`config.mk`:
```
export PLATFORM = ihp-sg13g2
export DESIGN_NAME = order_manager
export DESIGN_NICKNAME = d
export VERILOG_FILES = /design/src/rtl/overcooked_pkg.sv /design/src/rtl/second_ticker.sv /design/src/rtl/order_manager.sv
export SDC_FILE = /design/constraint.sdc
export NUM_CORES = 1
export LEC_CHECK = 0
export ABC_AREA = 1
export BUFFER_PORTS_ARGS = -buffer_cell sg13g2_buf_2
export CELL_PAD_IN_SITES_DETAIL_PLACEMENT = 0
export CELL_PAD_IN_SITES_GLOBAL_PLACEMENT = 1
export CORE_UTILIZATION = 42
export DETAILED_ROUTE_END_ITERATION = 8
export GPL_ROUTABILITY_DRIVEN = 0
export MAX_ROUTING_LAYER = Metal4
export PLACE_DENSITY_LB_ADDON = 0.3
export SLEW_MARGIN = 20
export SYNTH_ARGS = -nofsm -noshare
export SYNTH_HDL_FRONTEND = slang
export SYNTH_SLANG_ARGS = --single-unit
export TNS_END_PERCENT = 30
```
`constraint.sdc`:
```
create_clock -name clock -period 2.8 [get_ports clock]
set_input_delay 0.14 -clock clock [delete_from_list [all_inputs] [get_ports clock]]
set_output_delay 0.14 -clock clock [all_outputs]
set_load 0.01 [all_outputs]
```
`src/rtl/overcooked_pkg.sv`:
```
// rtl/overcooked_pkg.sv - shared screen-state encodings, scoring constants and score helpers
package overcooked_pkg;

    localparam logic [2:0] GS_WELCOME = 3'd0;
    localparam logic [2:0] GS_PLAY    = 3'd1;
    localparam logic [2:0] GS_END     = 3'd2;

    localparam logic [3:0] MAX_ORDERS     = 4'd4;
    localparam logic [9:0] DELIVER_POINTS = 10'd20;
    localparam logic [9:0] EXPIRE_PENALTY = 10'd10;
    localparam logic [9:0] SCORE_MAX      = 10'd999;

    typedef enum logic [1:0] {
        IDLE = 2'd0,
        RUN  = 2'd1,
        DONE = 2'd2
    } om_state_t;

    function automatic logic [9:0] score_add(input logic [9:0] s, input logic [9:0] pts);
        logic [10:0] sum;
        sum = {1'b0, s} + {1'b0, pts};
        return (sum > {1'b0, SCORE_MAX}) ? SCORE_MAX : sum[9:0];
    endfunction

    function automatic logic [9:0] score_sub(input logic [9:0] s);
        return (s >= EXPIRE_PENALTY) ? (s - EXPIRE_PENALTY) : 10'd0;
    endfunction

endpackage

```
`src/rtl/second_ticker.sv`:
```
// rtl/second_ticker.sv - game-second prescaler; tick is high on the last cycle of each second
module second_ticker #(
    parameter int TICKS_PER_SEC = 65_000_000
) (
    input  logic clock,
    input  logic reset,
    input  logic enable,
    input  logic clear,
    output logic tick
);

    localparam int W = (TICKS_PER_SEC > 1) ? $clog2(TICKS_PER_SEC) : 1;
    localparam logic [W-1:0] LAST = W'(TICKS_PER_SEC - 1);

    logic [W-1:0] count;

    always_ff @(posedge clock or negedge reset) begin
        if (!reset) begin
            count <= '0;
        end else if (clear) begin
            count <= '0;
        end else if (enable) begin
            count <= (count == LAST) ? '0 : count + W'(1);
        end
    end

    // Combinational so the owner's state update lands on the same edge the count wraps.
    assign tick = enable && !clear && (count == LAST);

endmodule

```
`src/rtl/order_manager.sv`:
```
// rtl/order_manager.sv - round timer, order queue and scoring for one game round
module order_manager
    import overcooked_pkg::*;
#(
    parameter int TICKS_PER_SEC = 65_000_000,
    parameter int GAME_SECONDS  = 150,
    parameter int ORDER_SECONDS = 30,
    parameter int SPAWN_SECONDS = 20
) (
    input  logic            clock,
    input  logic            reset,
    input  logic [2:0]      game_state,
    input  logic            deliver_valid,
    output logic [7:0]      time_left,
    output logic [9:0]      point_total,
    output logic [3:0]      orders,
    output logic [3:0][4:0] order_times,
    output logic            game_over
);

    localparam logic [7:0] GAME_T  = 8'(GAME_SECONDS);
    localparam logic [4:0] ORDER_T = 5'(ORDER_SECONDS);
    localparam int SW = $clog2(SPAWN_SECONDS + 1);
    localparam logic [SW-1:0] SPAWN_LAST = SW'(SPAWN_SECONDS - 1);

    om_state_t       state, state_n;
    logic [7:0]      time_n;
    logic [9:0]      score_n;
    logic [3:0]      orders_n;
    logic [3:0][4:0] times_n;
    logic [3:0][4:0] work;
    logic [2:0]      wr;
    logic [SW-1:0]   spawn_cnt, spawn_n;
    logic            over_n;
    logic            run_live;
    logic            tick;

    assign run_live = (state == RUN) && (game_state == GS_PLAY);

    second_ticker #(
        .TICKS_PER_SEC(TICKS_PER_SEC)
    ) u_second_ticker (
        .clock  (clock),
        .reset  (reset),
        .enable (run_live),
        .clear  (state != RUN),
        .tick   (tick)
    );

    always_ff @(posedge clock or negedge reset) begin
        if (!reset) begin
            state       <= IDLE;
            time_left   <= '0;
            point_total <= '0;
            orders      <= '0;
            order_times <= '0;
            spawn_cnt   <= '0;
            game_over   <= 1'b0;
        end else begin
            state       <= state_n;
            time_left   <= time_n;
            point_total <= score_n;
            orders      <= orders_n;
            order_times <= times_n;
            spawn_cnt   <= spawn_n;
            game_over   <= over_n;
        end
    end

    always_comb begin
        state_n  = state;
        time_n   = time_left;
        score_n  = point_total;
        orders_n = orders;
        times_n  = order_times;
        spawn_n  = spawn_cnt;
        over_n   = 1'b0;
        work     = '0;
        wr       = '0;

        case (state)
            IDLE: begin
                if (game_state == GS_PLAY) begin
                    state_n    = RUN;
                    time_n     = GAME_T;
                    score_n    = '0;
                    orders_n   = 4'd1;
                    times_n    = '0;
                    times_n[0] = ORDER_T;
                    spawn_n    = '0;
                end
            end
            RUN: begin
                if (game_state == GS_PLAY) begin
                    if (deliver_valid && (orders != 4'd0)) begin
                        score_n  = score_add(score_n, DELIVER_POINTS + {5'd0, times_n[0]});
                        times_n  = {5'd0, times_n[3:1]};
                        orders_n = orders_n - 4'd1;
                    end
                    if (tick) begin
                        time_n = time_left - 8'd1;
                        // Survivors are repacked from slot 0 so the oldest order stays first.
                        for (int i = 0; i < 4; i++) begin
                            if (4'(i) < orders_n) begin
                                if (times_n[i] > 5'd1) begin
                                    work[wr[1:0]] = times_n[i] - 5'd1;
                                    wr = wr + 3'd1;
                                end else begin
                                    score_n = score_sub(score_n);
                                end
                            end
                        end
                        times_n  = work;
                        orders_n = {1'b0, wr};
                        if (spawn_cnt == SPAWN_LAST) begin
                            spawn_n = '0;
                            if (orders_n < MAX_ORDERS) begin
                                times_n[orders_n[1:0]] = ORDER_T;
                                orders_n = orders_n + 4'd1;
                            end
                        end else begin
                            spawn_n = spawn_cnt + SW'(1);
                        end
                        if (time_left == 8'd1) begin
                            state_n = DONE;
                            over_n  = 1'b1;
                        end
                    end
                end
            end
            DONE: begin
                if (game_state == GS_WELCOME) begin
                    state_n = IDLE;
                end
            end
            default: state_n = IDLE;
        endcase
    end

endmodule
```
---- Word level (Yosys, flattened, before mapping) ----
Index checks and enable logic that the tools add are counted.
W data, S select, Z words.
operators by class
  bitwise gates (word level) .............. 3
  reductions and logical operators ........ 17
  $add $sub $neg .......................... 18
  $lt $le $gt $ge ......................... 22
  equal/unequal tests ..................... 12
  multiplexer cells ....................... 120
operator list
  kind                     number
  $mux W20                 23
  $mux W10                 28
  $mux W26                 3
  $mux W5                  13
  $bwmux W20               3
  $mux W3                  18
  $demux W5 S2             4
  $ge A10 B4 Y1 const B    4
  $pmux W20 S2             1
  $sub A10 B4 Y10 const B  4
  $mux W4                  8
  $add A26 B1 Y26 const B  1
  $eq A26 B26 Y1 const B   1
  $mux W8                  3
  $gt A5 B1 Y1 const B     4
  $pmux W10 S2             1
  $sub A5 B1 Y5 const B    4
  $or A16 B16 Y16          1
  $pmux W8 S2              1
  $lt A2 B3 Y1 const B     4
  $add A10 B6 Y11          1
  $gt A11 B10 Y1 const B   1
  $mux W2                  5
  $pmux W5 S2              1
  other kinds (31)         55
word-level totals
  output and inout bits ................... 43
  register bits after elaboration ......... 76

---- Depth between registers and ports, before layout ----
Gate-level depths: netlist of run 1.
  depth in word-level cells ............... 40
  mapped depth ............................ 42

---- Cells and area by module ----
From an unflattened synthesis of run 1, not the netlist that was laid out.
unflattened totals
  cell total of the unflattened synthesis .. 926
  area, all modules ....................... 11038.4 um^2
by module, submodules not included
  module         cells each  sequential area each (um^2)  area an instance (um^2)  times used
  order_manager  751         2449.4                       8509.1                   1
  second_ticker  175         1273.7                       2529.3                   1

---- Least setup slack after synthesis of run 1 ----
Ideal clock, no wire load.
  kind .................................... register to register
  from .................................... reg point_total[3]
  to ...................................... reg point_total[8]
  data required time ...................... 2681 ps
  period minus slack after synthesis ...... 3081 ps
  slack ................................... -281 ps
  stages on the path, launching flop included .. 37
  arrival time ............................ 2962 ps
  buffers on the path ..................... 2
  setup time .............................. 119 ps
  cells stage by stage .................... dfrbpq_1 xnor2_1 xnor2_1 nand2_2 nand2_2 nand2_2 nand2_2 nand2_2 nand2_2 nand3_1 xnor2_1 nand3_1 nand2b_2 inv_2 nand3_1 buf_4 nand2_2 inv_2 nand2_2 nand3_1 nor2_2 nand4_1 nand2_2 nand2_2 nand2_2 nand4_1 buf_4 inv_8 nor2_2 inv_2 nand3_1 inv_2 nand2_2 nand2_1 nand2_1 a21oi_1 nor2_1
on the way
  longest elaborated chain between the ends .. 34
ends and longest elaborated chain
  item                                              RTL line              text
  from (decl)                                       order_manager.sv:15   output logic [9:0] point_total,
  from (signal assigned)                            order_manager.sv:62   point_total <= score_n;
  $add A10 B6 Y11                                   overcooked_pkg.sv:21  sum = {1'b0, s} + {1'b0, pts};
  $gt A11 B10 Y1                                    overcooked_pkg.sv:22  return (sum > {1'b0, SCORE_MAX}) ? SCORE_MAX : sum[9:0];
  $mux W10                                          overcooked_pkg.sv:22
  $mux W10 (*)                                      order_manager.sv:95   if (deliver_valid && (orders != 4'd0)) begin
  $mux W10 (*)                                      order_manager.sv:94   if (game_state == GS_PLAY) begin
  $mux W10 (*)                                      order_manager.sv:81   case (state)
  $sub A10 B4 Y10 or $ge A10 B4 Y1 (tied branches)  overcooked_pkg.sv:26  return (s >= EXPIRE_PENALTY) ? (s - EXPIRE_PENALTY) : 10'd0;
  $mux W10                                          overcooked_pkg.sv:26
  [... 18 more ...]                                 n/a
  $mux W10                                          order_manager.sv:81
  $sub A10 B4 Y10 or $ge A10 B4 Y1 (tied branches)  overcooked_pkg.sv:26
  $mux W10                                          overcooked_pkg.sv:26
  $mux W10                                          order_manager.sv:105  if (times_n[i] > 5'd1) begin
  $mux W10                                          order_manager.sv:104  if (4'(i) < orders_n) begin
  $mux W10 (*)                                      order_manager.sv:100  if (tick) begin
  $mux W10 (*)                                      order_manager.sv:94
  $pmux W10 S2 (*)                                  order_manager.sv:81
Every way passes the cells marked *; elsewhere a longest branch is shown, timed or not. The select of a mux whose other input is x is not followed.
A chain may end at the register's enable or synchronous reset.

---- Worst setup path in the final report of run 1 ----
  from .................................... reg order_times[2] (netlist bit)
  to ...................................... reg point_total[7]
on the way
  longest elaborated chain between the ends .. 35
ends and longest elaborated chain
  item                                              RTL line              text
  from (decl)                                       order_manager.sv:17   output logic [3:0][4:0] order_times,
  from (signal assigned)                            order_manager.sv:64   order_times <= times_n;
  $add A5 B5 Y6                                     order_manager.sv:96   score_n = score_add(score_n, DELIVER_POINTS + {5'd0, times_n[0]});
  $add A10 B6 Y11                                   overcooked_pkg.sv:21
  $gt A11 B10 Y1                                    overcooked_pkg.sv:22
  $mux W10                                          overcooked_pkg.sv:22
  $mux W10                                          order_manager.sv:95
  $mux W10                                          order_manager.sv:94
  $mux W10                                          order_manager.sv:81
  $sub A10 B4 Y10 or $ge A10 B4 Y1 (tied branches)  overcooked_pkg.sv:26
  [... 19 more ...]                                 n/a
  $mux W10                                          order_manager.sv:81
  $sub A10 B4 Y10 or $ge A10 B4 Y1 (tied branches)  overcooked_pkg.sv:26
  $mux W10                                          overcooked_pkg.sv:26
  $mux W10                                          order_manager.sv:105
  $mux W10                                          order_manager.sv:104
  $mux W10 (*)                                      order_manager.sv:100
  $mux W10 (*)                                      order_manager.sv:94
  $pmux W10 S2 (*)                                  order_manager.sv:81
Marked as above.

==> impl_metrics.toml, run 1 <==
[status]
status = "finished, violations left"
violations = "fanout limit, setup timing"

[power]
leakagePower_uw = 0.772
p_sw_share_pct = 41.4
seqPwrFrac_pct = 24.7
p_sw_uw = 3410
powerDensity_nw_per_um2 = 578
comb_power_share_pct = 59.6
pwr-share-clk_pct = 15.8
vdd_drop_max_v = 0.00976
p_int_uw = 4810

[floorplan]
io_pins = 49
die_area_um2 = 39000
die_w_um = 197
rows = 42
die_h_um = 197
initial_core_util_pct = 43.1
taps = 0
core_um2 = 25700

[clocking]
clk_pin_slew_worst_paths_ns = 0.03
tritoncts = "built"
insertion_delay_ns = 0.29
htree_levels = 4
ctsLongestPathBuffers = 2
cts-root-buf = "buf_8"
cts_hold_buf = 0
cts_buffers = 17
cts_sinks = 76

[route]
wl_metal4_um = 1030
viasPerCell = 5.59
dr_wl_metal3_um = 11800
wire_per_inst_um = 21.2
wirelength_um = 26800
wl_metal2_um = 14000
ant_nets = 0
via_count = 7091
drt_iter0_markers = 434
drc = 0
dr.pass1.iters = 5
top_layer_used = "Metal4"

[cells_and_area]
drive_above_1_share_pct = 13.3
nets = 1262
num_antenna_cells = 0
area_growth_pct = 28.4

[timing]
tightest_slew_ns = 0.329
worst_clock_skew_ns = 0.00405
rsz0062_at_grt = "yes"
drv_slew = 0
hold_viol_final = 0
period_share_pct = 114
fmax_mhz = 313
setup_viol = 10
final.setup.worst_slack_ns = -0.395
fanout_violations = 1
timing.final.crit_period_ns = 3.20
whs_ns = 0.0799
slew_headroom_pct = 86.9

[yosys]
syn_nets = 964
synth-xor-area-share_pct = 4.32
syn_avg_cell_area_um2 = 11.6
ys_ff_latch = 76
synth.distinct_cells = 33
synthSimpleGateAreaFrac_pct = 36.0
synthCells = 958
synth.area.mux_share_pct = 0.164
ys_seq_area_share_pct = 33.6
synth_comb_area_leader = "simple AND/OR/NAND/NOR gates"
synth_compound_area_share_pct = 15.8
synth_area_um2 = 11100
yosys_warnings = 1

[global_route]
grt_pass1_vias = 7239
grt_pass1_wl_um = 43600
antenna_found_initial = 0
grtUsageTotal_pct = 13.0
gr-total-overflow = 0
grt_start_max_net_pins = 17

[setup_path]
endpoint_kind = "flip-flop"
cpMaxStageDelayCell = "dfrbpq_2"
critPathBufInv = 4
path_common_cell = "nand2_2"
cpPeakStageDelay_ns = 0.20
critPathKind = "flip-flop to flip-flop"
required_ns = 2.97
start_kind = "flip-flop"
crit_family = "simple AND/OR/NAND/NOR gates"
crit_fanout = 7
crit_arrival_ns = 3.37

[worst_hold_path]
hp-class = "input pin to asynchronous set/reset pin"

[placement]
preCtsSetupSlack_ns = -0.432
portBuffers = 48
hpwlAfterDp_um = 21500

[flow_run]
cap_violations = 0
==> synthesized netlist by cell type <==
| library cell | n | share of area [%] |
|---|---|---|
| a21o_1 | 4 | 0.46 |
| a21oi_1 | 73 | 6.0 |
| a21oi_2 | 2 | 0.26 |
| a221oi_1 | 8 | 1.0 |
| a22oi_1 | 8 | 0.78 |
| and2_1 | 5 | 0.41 |
| and3_1 | 1 | 0.11 |
| buf_1 | 18 | 1.2 |
| buf_4 | 2 | 0.26 |
| buf_8 | 2 | 0.43 |
| dfrbpq_1 | 76 | 34 |
| inv_1 | 158 | 7.8 |
| inv_2 | 4 | 0.26 |
| inv_8 | 1 | 0.16 |
| mux2_1 | 1 | 0.16 |
| nand2_1 | 160 | 10 |
| nand2_2 | 24 | 2.4 |
| nand2b_1 | 8 | 0.66 |
| nand2b_2 | 2 | 0.26 |
| nand3_1 | 45 | 3.7 |
| nand3b_1 | 5 | 0.57 |
| nand4_1 | 19 | 1.9 |
| nor2_1 | 137 | 9.0 |
| nor2_2 | 8 | 0.79 |
| nor2b_1 | 10 | 0.82 |
| nor2b_2 | 5 | 0.57 |
| nor3_1 | 36 | 2.9 |
| nor3_2 | 4 | 0.59 |
| nor4_1 | 8 | 0.79 |
| o21ai_1 | 89 | 7.3 |
| or2_1 | 2 | 0.16 |
| xnor2_1 | 28 | 3.7 |
| xor2_1 | 5 | 0.66 |
==> power groups by stage <==
stage / Clock, uW / Sequential (uW) / Combinational, uW
finish: 1300 / 2030 / 4900
global placement: 0 / 2040 / 4550
detailed placement: 0 / 2040 / 4550
global route: 1360 / 2050 / 5460
CTS: 1310 / 2030 / 4790
floorplan: 0 / 2090 / 2670
==> final cells by class <==
cell class | instances | area [um2]
multi-input combinational | 697 | 6360
timing repair buffer | 301 | 2370
clock buffer | 27 | 822
clock inverter | 4 | 21.8
fill | 1573 | 11500
sequential | 76 | 3730
inverter | 163 | 911
==> cell usage in the layout, fill, tap and decap left out, types with 41 or more instances in the layout <==
cell type / count
a21oi_1: 69
buf_1: 245
buf_2: 60
nand2_1: 143
nand2_2: 41
nor2_1: 134
nand3_1: 45
dfrbpq_1: 70
o21ai_1: 89
inv_1: 160
==> path summary, 6_finish.rpt <==
kind | startpoint | to | slack [ns] | cells past startpoint
min in group clock | game_state[0] | state[1]$_DFFE_PN0P_ | 0.19 | 5
min reg2reg | time_left[5]$_DFFE_PN0P_ | time_left[5]$_DFFE_PN0P_ | 0.31 | 2
min | reset | order_times[16]$_DFFE_PN0P_ | 0.08 | 1
max | order_times[2]$_DFFE_PN0P_ | point_total[7]$_DFFE_PN0P_ | -0.40 | 35
max in group asynchronous | reset | u_second_ticker.count[5]$_DFFE_PN0P_ | 1.97 | 4
max reg2reg | order_times[2]$_DFFE_PN0P_ | point_total[7]$_DFFE_PN0P_ | -0.40 | 35
==> timing repair <==
| item | 4_1_cts | 5_1_grt |
|---|---|---|
| cloned | 0 | 0 |
| gates resized for setup | 16 | 21 |
| setup buffers | 23 | 6 |
| pin swaps | 16 | 20 |
| hold endpoints to repair | 0 | 0 |
| setup endpoints to repair | 10 | 30 |
==> sequential cells by signal, indices dropped and copies added, names as in the netlist <==
register and cells:
u_second_ticker.count 26, spawn_cnt 5, time_left 8, point_total 10
orders 4, order_times 20, state 2, game_over 1
==> logic make-up (layout without fill, tap and decap cells) <==
logic type / Yosys count / count (layout)
buffers and inverters: 185 / 495
AOI/OAI and AO/OA: 184 / 184
DFF: 76 / 76
and+or+nand+nor: 479 / 479
muxes: 1 / 1
xor gates and xnor gates: 33 / 33
==> stage by stage <==
step / TNS [ns] / power, uW / instance area (um2) / utilization, % / cells
floorplan: -2.32 / 4760 / 11100 / - / 958
global placement: -2.84 / 6590 / 13000 / 50.6 / 1208
global route: -6.97 / 8880 / 14200 / 55.4 / 1268
detailed placement: -4.15 / 6600 / 13000 / 50.6 / 1208
finish: -3.75 / 8220 / 14200 / 55.4 / 1268
CTS: -3.22 / 8130 / 14100 / 54.9 / 1262
==> layer usage <==
metal   global-route usage [%]  vias up
Metal5                       -        -
Metal4                   0.330        0
Metal3                    14.9      141
Metal2                    23.1     3191
Metal1                       -     3759
Note: power is estimated with default switching activity, not from simulation.
==> run 2, diff against run 1 <==
--- a/config.mk
+++ b/config.mk
@@ -6,6 +6,7 @@
 export NUM_CORES = 1
 export LEC_CHECK = 0
 export ABC_AREA = 1
+export ABC_CLOCK_PERIOD_IN_PS = 2600
 export BUFFER_PORTS_ARGS = -buffer_cell sg13g2_buf_2
 export CELL_PAD_IN_SITES_DETAIL_PLACEMENT = 0
 export CELL_PAD_IN_SITES_GLOBAL_PLACEMENT = 1
@@ -17,5 +18,6 @@
 export SLEW_MARGIN = 20
 export SYNTH_ARGS = -nofsm -noshare
 export SYNTH_HDL_FRONTEND = slang
+export SYNTH_HIERARCHICAL = 1
 export SYNTH_SLANG_ARGS = --single-unit
 export TNS_END_PERCENT = 30
==> constraint.sdc (replaced) <==
create_clock -name clock -period 2.6 [get_ports clock]
set_input_delay 0.13 -clock clock [delete_from_list [all_inputs] [get_ports clock]]
set_output_delay 0.13 -clock clock [all_outputs]
set_load 0.01 [all_outputs]
==> run 2 against run 1 <==
  * The run still ends with fanout limit, setup timing unresolved
  * Sequential share of layout area down 0.10 points
  * Combinational power decreased by 1%
  * Die area shrank 0.31%
  * Fmax rose by 3.7%
  * Utilization increased by 0.22 points
  * Power increased by 2.2%
  * Final cell count decreased by 1.0%
  * Setup slack worse by 0.085 ns
  * Routed wire length down 5.6%
  * Critical path type unchanged
  * Largest power group unchanged
==> impl_metrics.toml, run 2 <==
[status]
status = "finished, violations left"
violations = "fanout limit, setup timing"

[route]
viasPerCell = 5.57
ant_nets = 0
via_count = 6993
drt_iter0_markers = 286
wire_per_inst_um = 20.2
dr.pass1.iters = 4
drc = 0
wirelength_um = 25300

[flow_run]
cap_violations = 0

[setup_path]
crit-reg2reg-launch = "point_total[3]$_DFFE_PN0P_"
required_ns = 2.78
crit_path_start = "point_total[3]$_DFFE_PN0P_"
cpMaxStageDelayCell = "dfrbpq_2"
critPathBufInv = 11
crit_fanout = 7
cpPeakStageDelay_ns = 0.19
crit_arrival_ns = 3.26
critPathKind = "flip-flop to flip-flop"
start_kind = "flip-flop"
crit_family = "simple AND/OR/NAND/NOR gates"
path_common_cell = "nand2_2"
endpoint_kind = "flip-flop"

[power]
power_uw = 8400
powerDensity_nw_per_um2 = 588
vdd_drop_max_v = 0.0192
leakagePower_uw = 0.770

[timing]
setup_viol = 18
final.setup.worst_slack_ns = -0.481
rsz0062_at_grt = "yes"
slew_headroom_pct = 85.1
worst_clock_skew_ns = 0.00887
period_share_pct = 118
drv_slew = 0
fmax_mhz = 325
fin_tns_setup_ns = -5.14
tightest_slew_ns = 0.374
timing.final.crit_period_ns = 3.08
fanout_violations = 1
hold_viol_final = 0

[cells_and_area]
area_growth_pct = 29.4
final_cell_mix = "264 x buf_1, 168 x nand2_1, 129 x inv_1, 89 x nor2_1, 84 x o21ai_1"
final_common_cell = "buf_1"
final_cells = 1255
nets = 1249
final_core_util_pct = 55.6
drive_above_1_share_pct = 15.0
num_antenna_cells = 0
largest_reg_flops = 26
reg_top3 = "u_second_ticker/count x26, order_times x20, point_total x10"
max_flop_register = "u_second_ticker/count"

[clocking]
tritoncts = "built"
cts_buffers = 17
insertion_delay_ns = 0.30
htree_levels = 4
ctsLongestPathBuffers = 2
clk_pin_slew_worst_paths_ns = 0.03
cts-root-buf = "buf_8"
cts_sinks = 76

[floorplan]
core_um2 = 25700
die_area_um2 = 38900
taps = 0
die_h_um = 197
io_pins = 49
initial_core_util_pct = 43.0
die_w_um = 197
rows = 42

[global_route]
grtUsageTotal_pct = 12.3
antenna_found_initial = 0
gr-total-overflow = 0
grt_pass1_vias = 7097
grt_pass1_wl_um = 41300
grt_start_max_net_pins = 17

[yosys]
syn_avg_cell_area_um2 = 11.9
synthTopCellsByCount = "179 x nand2_1, 126 x inv_1, 92 x nor2_1, 84 x o21ai_1, 76 x dfrbpq_1"
ys_seq_area_share_pct = 33.7
ys_ff_latch = 76
synth.area.top_cells = "dfrbpq_1 34%, nand2_1 12%, o21ai_1 6.9%, inv_1 6.2%, nor2_1 6.0%"
synth_area_leader_cell = "dfrbpq_1"
yosys_warnings = 4
synth_area_um2 = 11000
syn_nets = 932
synthCells = 926
synth.distinct_cells = 33
yosys_most_used_dff = "dfrbpq_1"
yosysMostFrequentCell = "nand2_1"
synth_top_area_share_pct = 33.7

[worst_hold_path]
hp-class = "input pin to asynchronous set/reset pin"

[placement]
dp.cells = 1196
hpwlAfterDp_um = 20400
portBuffers = 48
preCtsSetupSlack_ns = -0.493
[run 2: final cells by class]
class,instances,area (um2)
clock inverters,4,21.8
clock buffers,27,822
multi-input cells,693,6420
inverters,134,749
fillers,1567,11400
flip-flops and latches,76,3730
repair buffers,321,2530
[run 2: worst paths after layout]
kind	to	slack, ns	depth (start not counted)
setup / recovery	point_total[4]$_DFFE_PN0P_	-0.48	38
hold reg to reg	spawn_cnt[4]$_DFFE_PN0P_	0.31	2
min in group clock	orders[3]$_DFFE_PN0P_	0.26	6
setup reg to reg	point_total[4]$_DFFE_PN0P_	-0.48	38
max in group asynchronous	u_second_ticker/count[13]$_DFFE_PN0P_	1.85	4
hold / removal	time_left[2]$_DFFE_PN0P_	0.07	1
[run 2: metal layers]
metal | vias to the layer above | wire length [um] | track usage, %
Metal1 | 3727 | - | -
Metal2 | 3129 | 13000 | 21.5
Metal3 | 137 | 11600 | 14.6
Metal4 | 0 | 795 | 0.137
Metal5 | - | 0 | -
[run 2: timing repair]
item | CTS | global route
setup endpoints to repair | 26 | 32
setup buffers | 23 | 5
hold buffers | 0 | 0
gates resized for setup | 10 | 10
pin swaps | 20 | 19
[run 2: where the power goes]
part / total, uW / switching, uW / internal, uW
combinational: 4850 / 2780 / 2070
clock: 1380 / 414 / 968
sequential: 2170 / 155 / 2010
total: 8400 / 3350 / 5050
[run 2: cells by family (layout without fill, tap and decap cells)]
group	Yosys count	after routing	share of synthesized area, %
flops	76	76	33.7
buf+inv	157	486	8.71
xor+xnor	35	35	4.60
simple gates	473	473	36.2
compound gates	185	185	16.7
[run 2: metrics by stage]
stage,cell area [um2],hold WS (ns)
floorplan,11100,0.227
global placement,13200,0.288
detailed placement,13200,0.290
CTS,14200,0.0482
global route,14300,0.0298
finish,14300,0.0704
==> run 3, diff against run 2 <==
--- a/config.mk
+++ b/config.mk
@@ -15,6 +15,7 @@
 export GPL_ROUTABILITY_DRIVEN = 0
 export MAX_ROUTING_LAYER = Metal4
 export PLACE_DENSITY_LB_ADDON = 0.3
+export SKIP_CTS_REPAIR_TIMING = 1
 export SLEW_MARGIN = 20
 export SYNTH_ARGS = -nofsm -noshare
 export SYNTH_HDL_FRONTEND = slang
==> run 3 against run 2 <==
  * The flow still finishes with violations (fanout limit, setup timing)
  * Critical path depth shrank 3
  * Global-route usage shrank 0.17 points
  * Final cell count shrank 1.0%
  * Design area shrank 0.66%
  * Fmax shrank 1.1%
  * Clock power is essentially flat
  * Sequential share of layout area grew 0.19 points
  * Hold slack lost 0.00054 ns
  * Routed wire length shrank 0.45%
  * First-iteration DRC count grew 9.4%
  * Setup slack lost 0.035 ns
  * Clock skew is essentially flat
  * Largest power group unchanged
  * Highest routed layer unchanged
==> impl_metrics.toml, run 3 (synthesis gave the netlist of run 2 again) <==
[clocking]
insertion_delay_ns = 0.30
tritoncts = "built"
htree_levels = 4
cts-root-buf = "buf_8"
cts_sinks = 76
cts_buffers = 17
clk_pin_slew_worst_paths_ns = 0.03
ctsLongestPathBuffers = 2

[timing]
whs_ns = 0.0698
drv_slew = 0
fanout_violations = 1
setup_viol = 26
worst_clock_skew_ns = 0.00927
rsz0062_at_grt = "yes"
hold_viol_final = 0
timing.final.crit_period_ns = 3.12
fmax_mhz = 321
slew_headroom_pct = 85.0
final.setup.worst_slack_ns = -0.516
fin_tns_setup_ns = -5.93
tightest_slew_ns = 0.375
period_share_pct = 120

[setup_path]
r2r-end = "point_total[4]$_DFFE_PN0P_"
cpMaxStageDelayCell = "dfrbpq_2"
crit-reg2reg-launch = "point_total[3]$_DFFE_PN0P_"
path_common_cell = "nand2_2"
crit_fanout = 8
required_ns = 2.78
crit_family = "simple AND/OR/NAND/NOR gates"
critPathBufInv = 4
endpoint_kind = "flip-flop"
regToRegSetupSlack_ns = -0.52
crit_arrival_ns = 3.30
cpPeakStageDelay_ns = 0.19
r2r_cells = 35
path_depth = 35
critPathKind = "flip-flop to flip-flop"
start_kind = "flip-flop"

[power]
powerDensity_nw_per_um2 = 586
leakagePower_uw = 0.776
vdd_drop_max_v = 0.0226

[global_route]
grt_pass1_vias = 7015
grt_start_max_net_pins = 17
metal2_usage_pct = 21.0
grt-busiest-layer = "Metal2"
grt_use_metal3_pct = 14.6
metal4_usage_pct = 0.137
grt_pass1_wl_um = 40700
antenna_found_initial = 0
gr-total-overflow = 0
grtUsageTotal_pct = 12.1

[route]
dr.pass1.iters = 4
via_count = 6929
ant_nets = 0
wire_per_inst_um = 20.3
wirelength_um = 25200
drc = 0
viasPerCell = 5.58
drt_iter0_markers = 313

[cells_and_area]
final_common_cell = "buf_1"
final_cell_mix = "251 x buf_1, 169 x nand2_1, 128 x inv_1, 89 x nor2_1, 84 x o21ai_1"
nets = 1236
area_growth_pct = 28.5
reg_top3 = "u_second_ticker/count x26, order_times x20, point_total x10"
drive_above_1_share_pct = 15.2
final_core_util_pct = 55.2
final_cells = 1242
largest_reg_flops = 26
max_flop_register = "u_second_ticker/count"
finish.instance_area_um2 = 14200
num_antenna_cells = 0

[placement]
placed_area_um2 = 13200
hpwlAfterDp_um = 20400
dp.cells = 1196
portBuffers = 48

[floorplan]
rows = 42
die_h_um = 197
initial_core_util_pct = 43.0
die_area_um2 = 38900
die_w_um = 197
core_um2 = 25700
taps = 0
io_pins = 49

[status]
violations = "fanout limit, setup timing"
status = "finished, violations left"

[worst_hold_path]
hp-class = "input pin to asynchronous set/reset pin"

[flow_run]
cap_violations = 0
run 3: cell count changes in the layout (fill, tap and decap cells not counted):
cell,delta
buf_1,-13
inv_2,+1
dfrbpq_1,-1
inv_1,-1
nand2_2,-1
nand2_1,+1
dfrbpq_2,+1
run 3: how the worst max path moves through the flow:
stage | from | to | slack (ns)
after floorplan | point_total[3]$_DFFE_PN0P_ | point_total[2]$_DFFE_PN0P_ | -0.35
after global placement | point_total[1]$_DFFE_PN0P_ | point_total[3]$_DFFE_PN0P_ | -0.45
after detailed placement | point_total[0]$_DFFE_PN0P_ | point_total[4]$_DFFE_PN0P_ | -0.49
after CTS | point_total[0]$_DFFE_PN0P_ | point_total[2]$_DFFE_PN0P_ | -0.51
after global routing | order_times[0]$_DFFE_PN0P_ | point_total[5]$_DFFE_PN0P_ | -0.82
final | point_total[3]$_DFFE_PN0P_ | point_total[4]$_DFFE_PN0P_ | -0.52
run 3: layer usage:
layer / up-vias / wire length [um]
Metal3: 131 / 11600
Metal5: - / 0
Metal1: 3702 / -
Metal4: 0 / 727
Metal2: 3096 / 12900
run 3: final cells by class:
type	count	area [um2]
repair buffers	308	2440
clock inverters	4	21.8
fillers	1568	11500
clock buffers	27	822
multi-input cells	693	6420
inverters	134	751
flip-flops and latches	76	3740
run 3: where the power goes:
part           internal (uW)  switching [uW]
clock                    968             410
combinational           2010            2760
sequential              2010             156
total                   4990            3330
run 3: per-stage QoR:
step           setup slack (ns)  total power, uW
4_1_cts                  -0.510             8180
2_1_floorplan            -0.353             4900
3_5_place_dp             -0.493             6760
5_1_grt                  -0.821             8960
6_report                 -0.516             8320
3_3_place_gp             -0.449             6770
run 3: worst register-to-register path, delay by kind of cell (launching register included):
family | cells | stage delay, ns
AO/OA/AOI/OAI | 3 | 0.20
XOR/XNOR | 3 | 0.40
buffers and inverters | 4 | 0.36
flip-flops | 1 | 0.19
AND/OR/NAND/NOR | 25 | 1.86
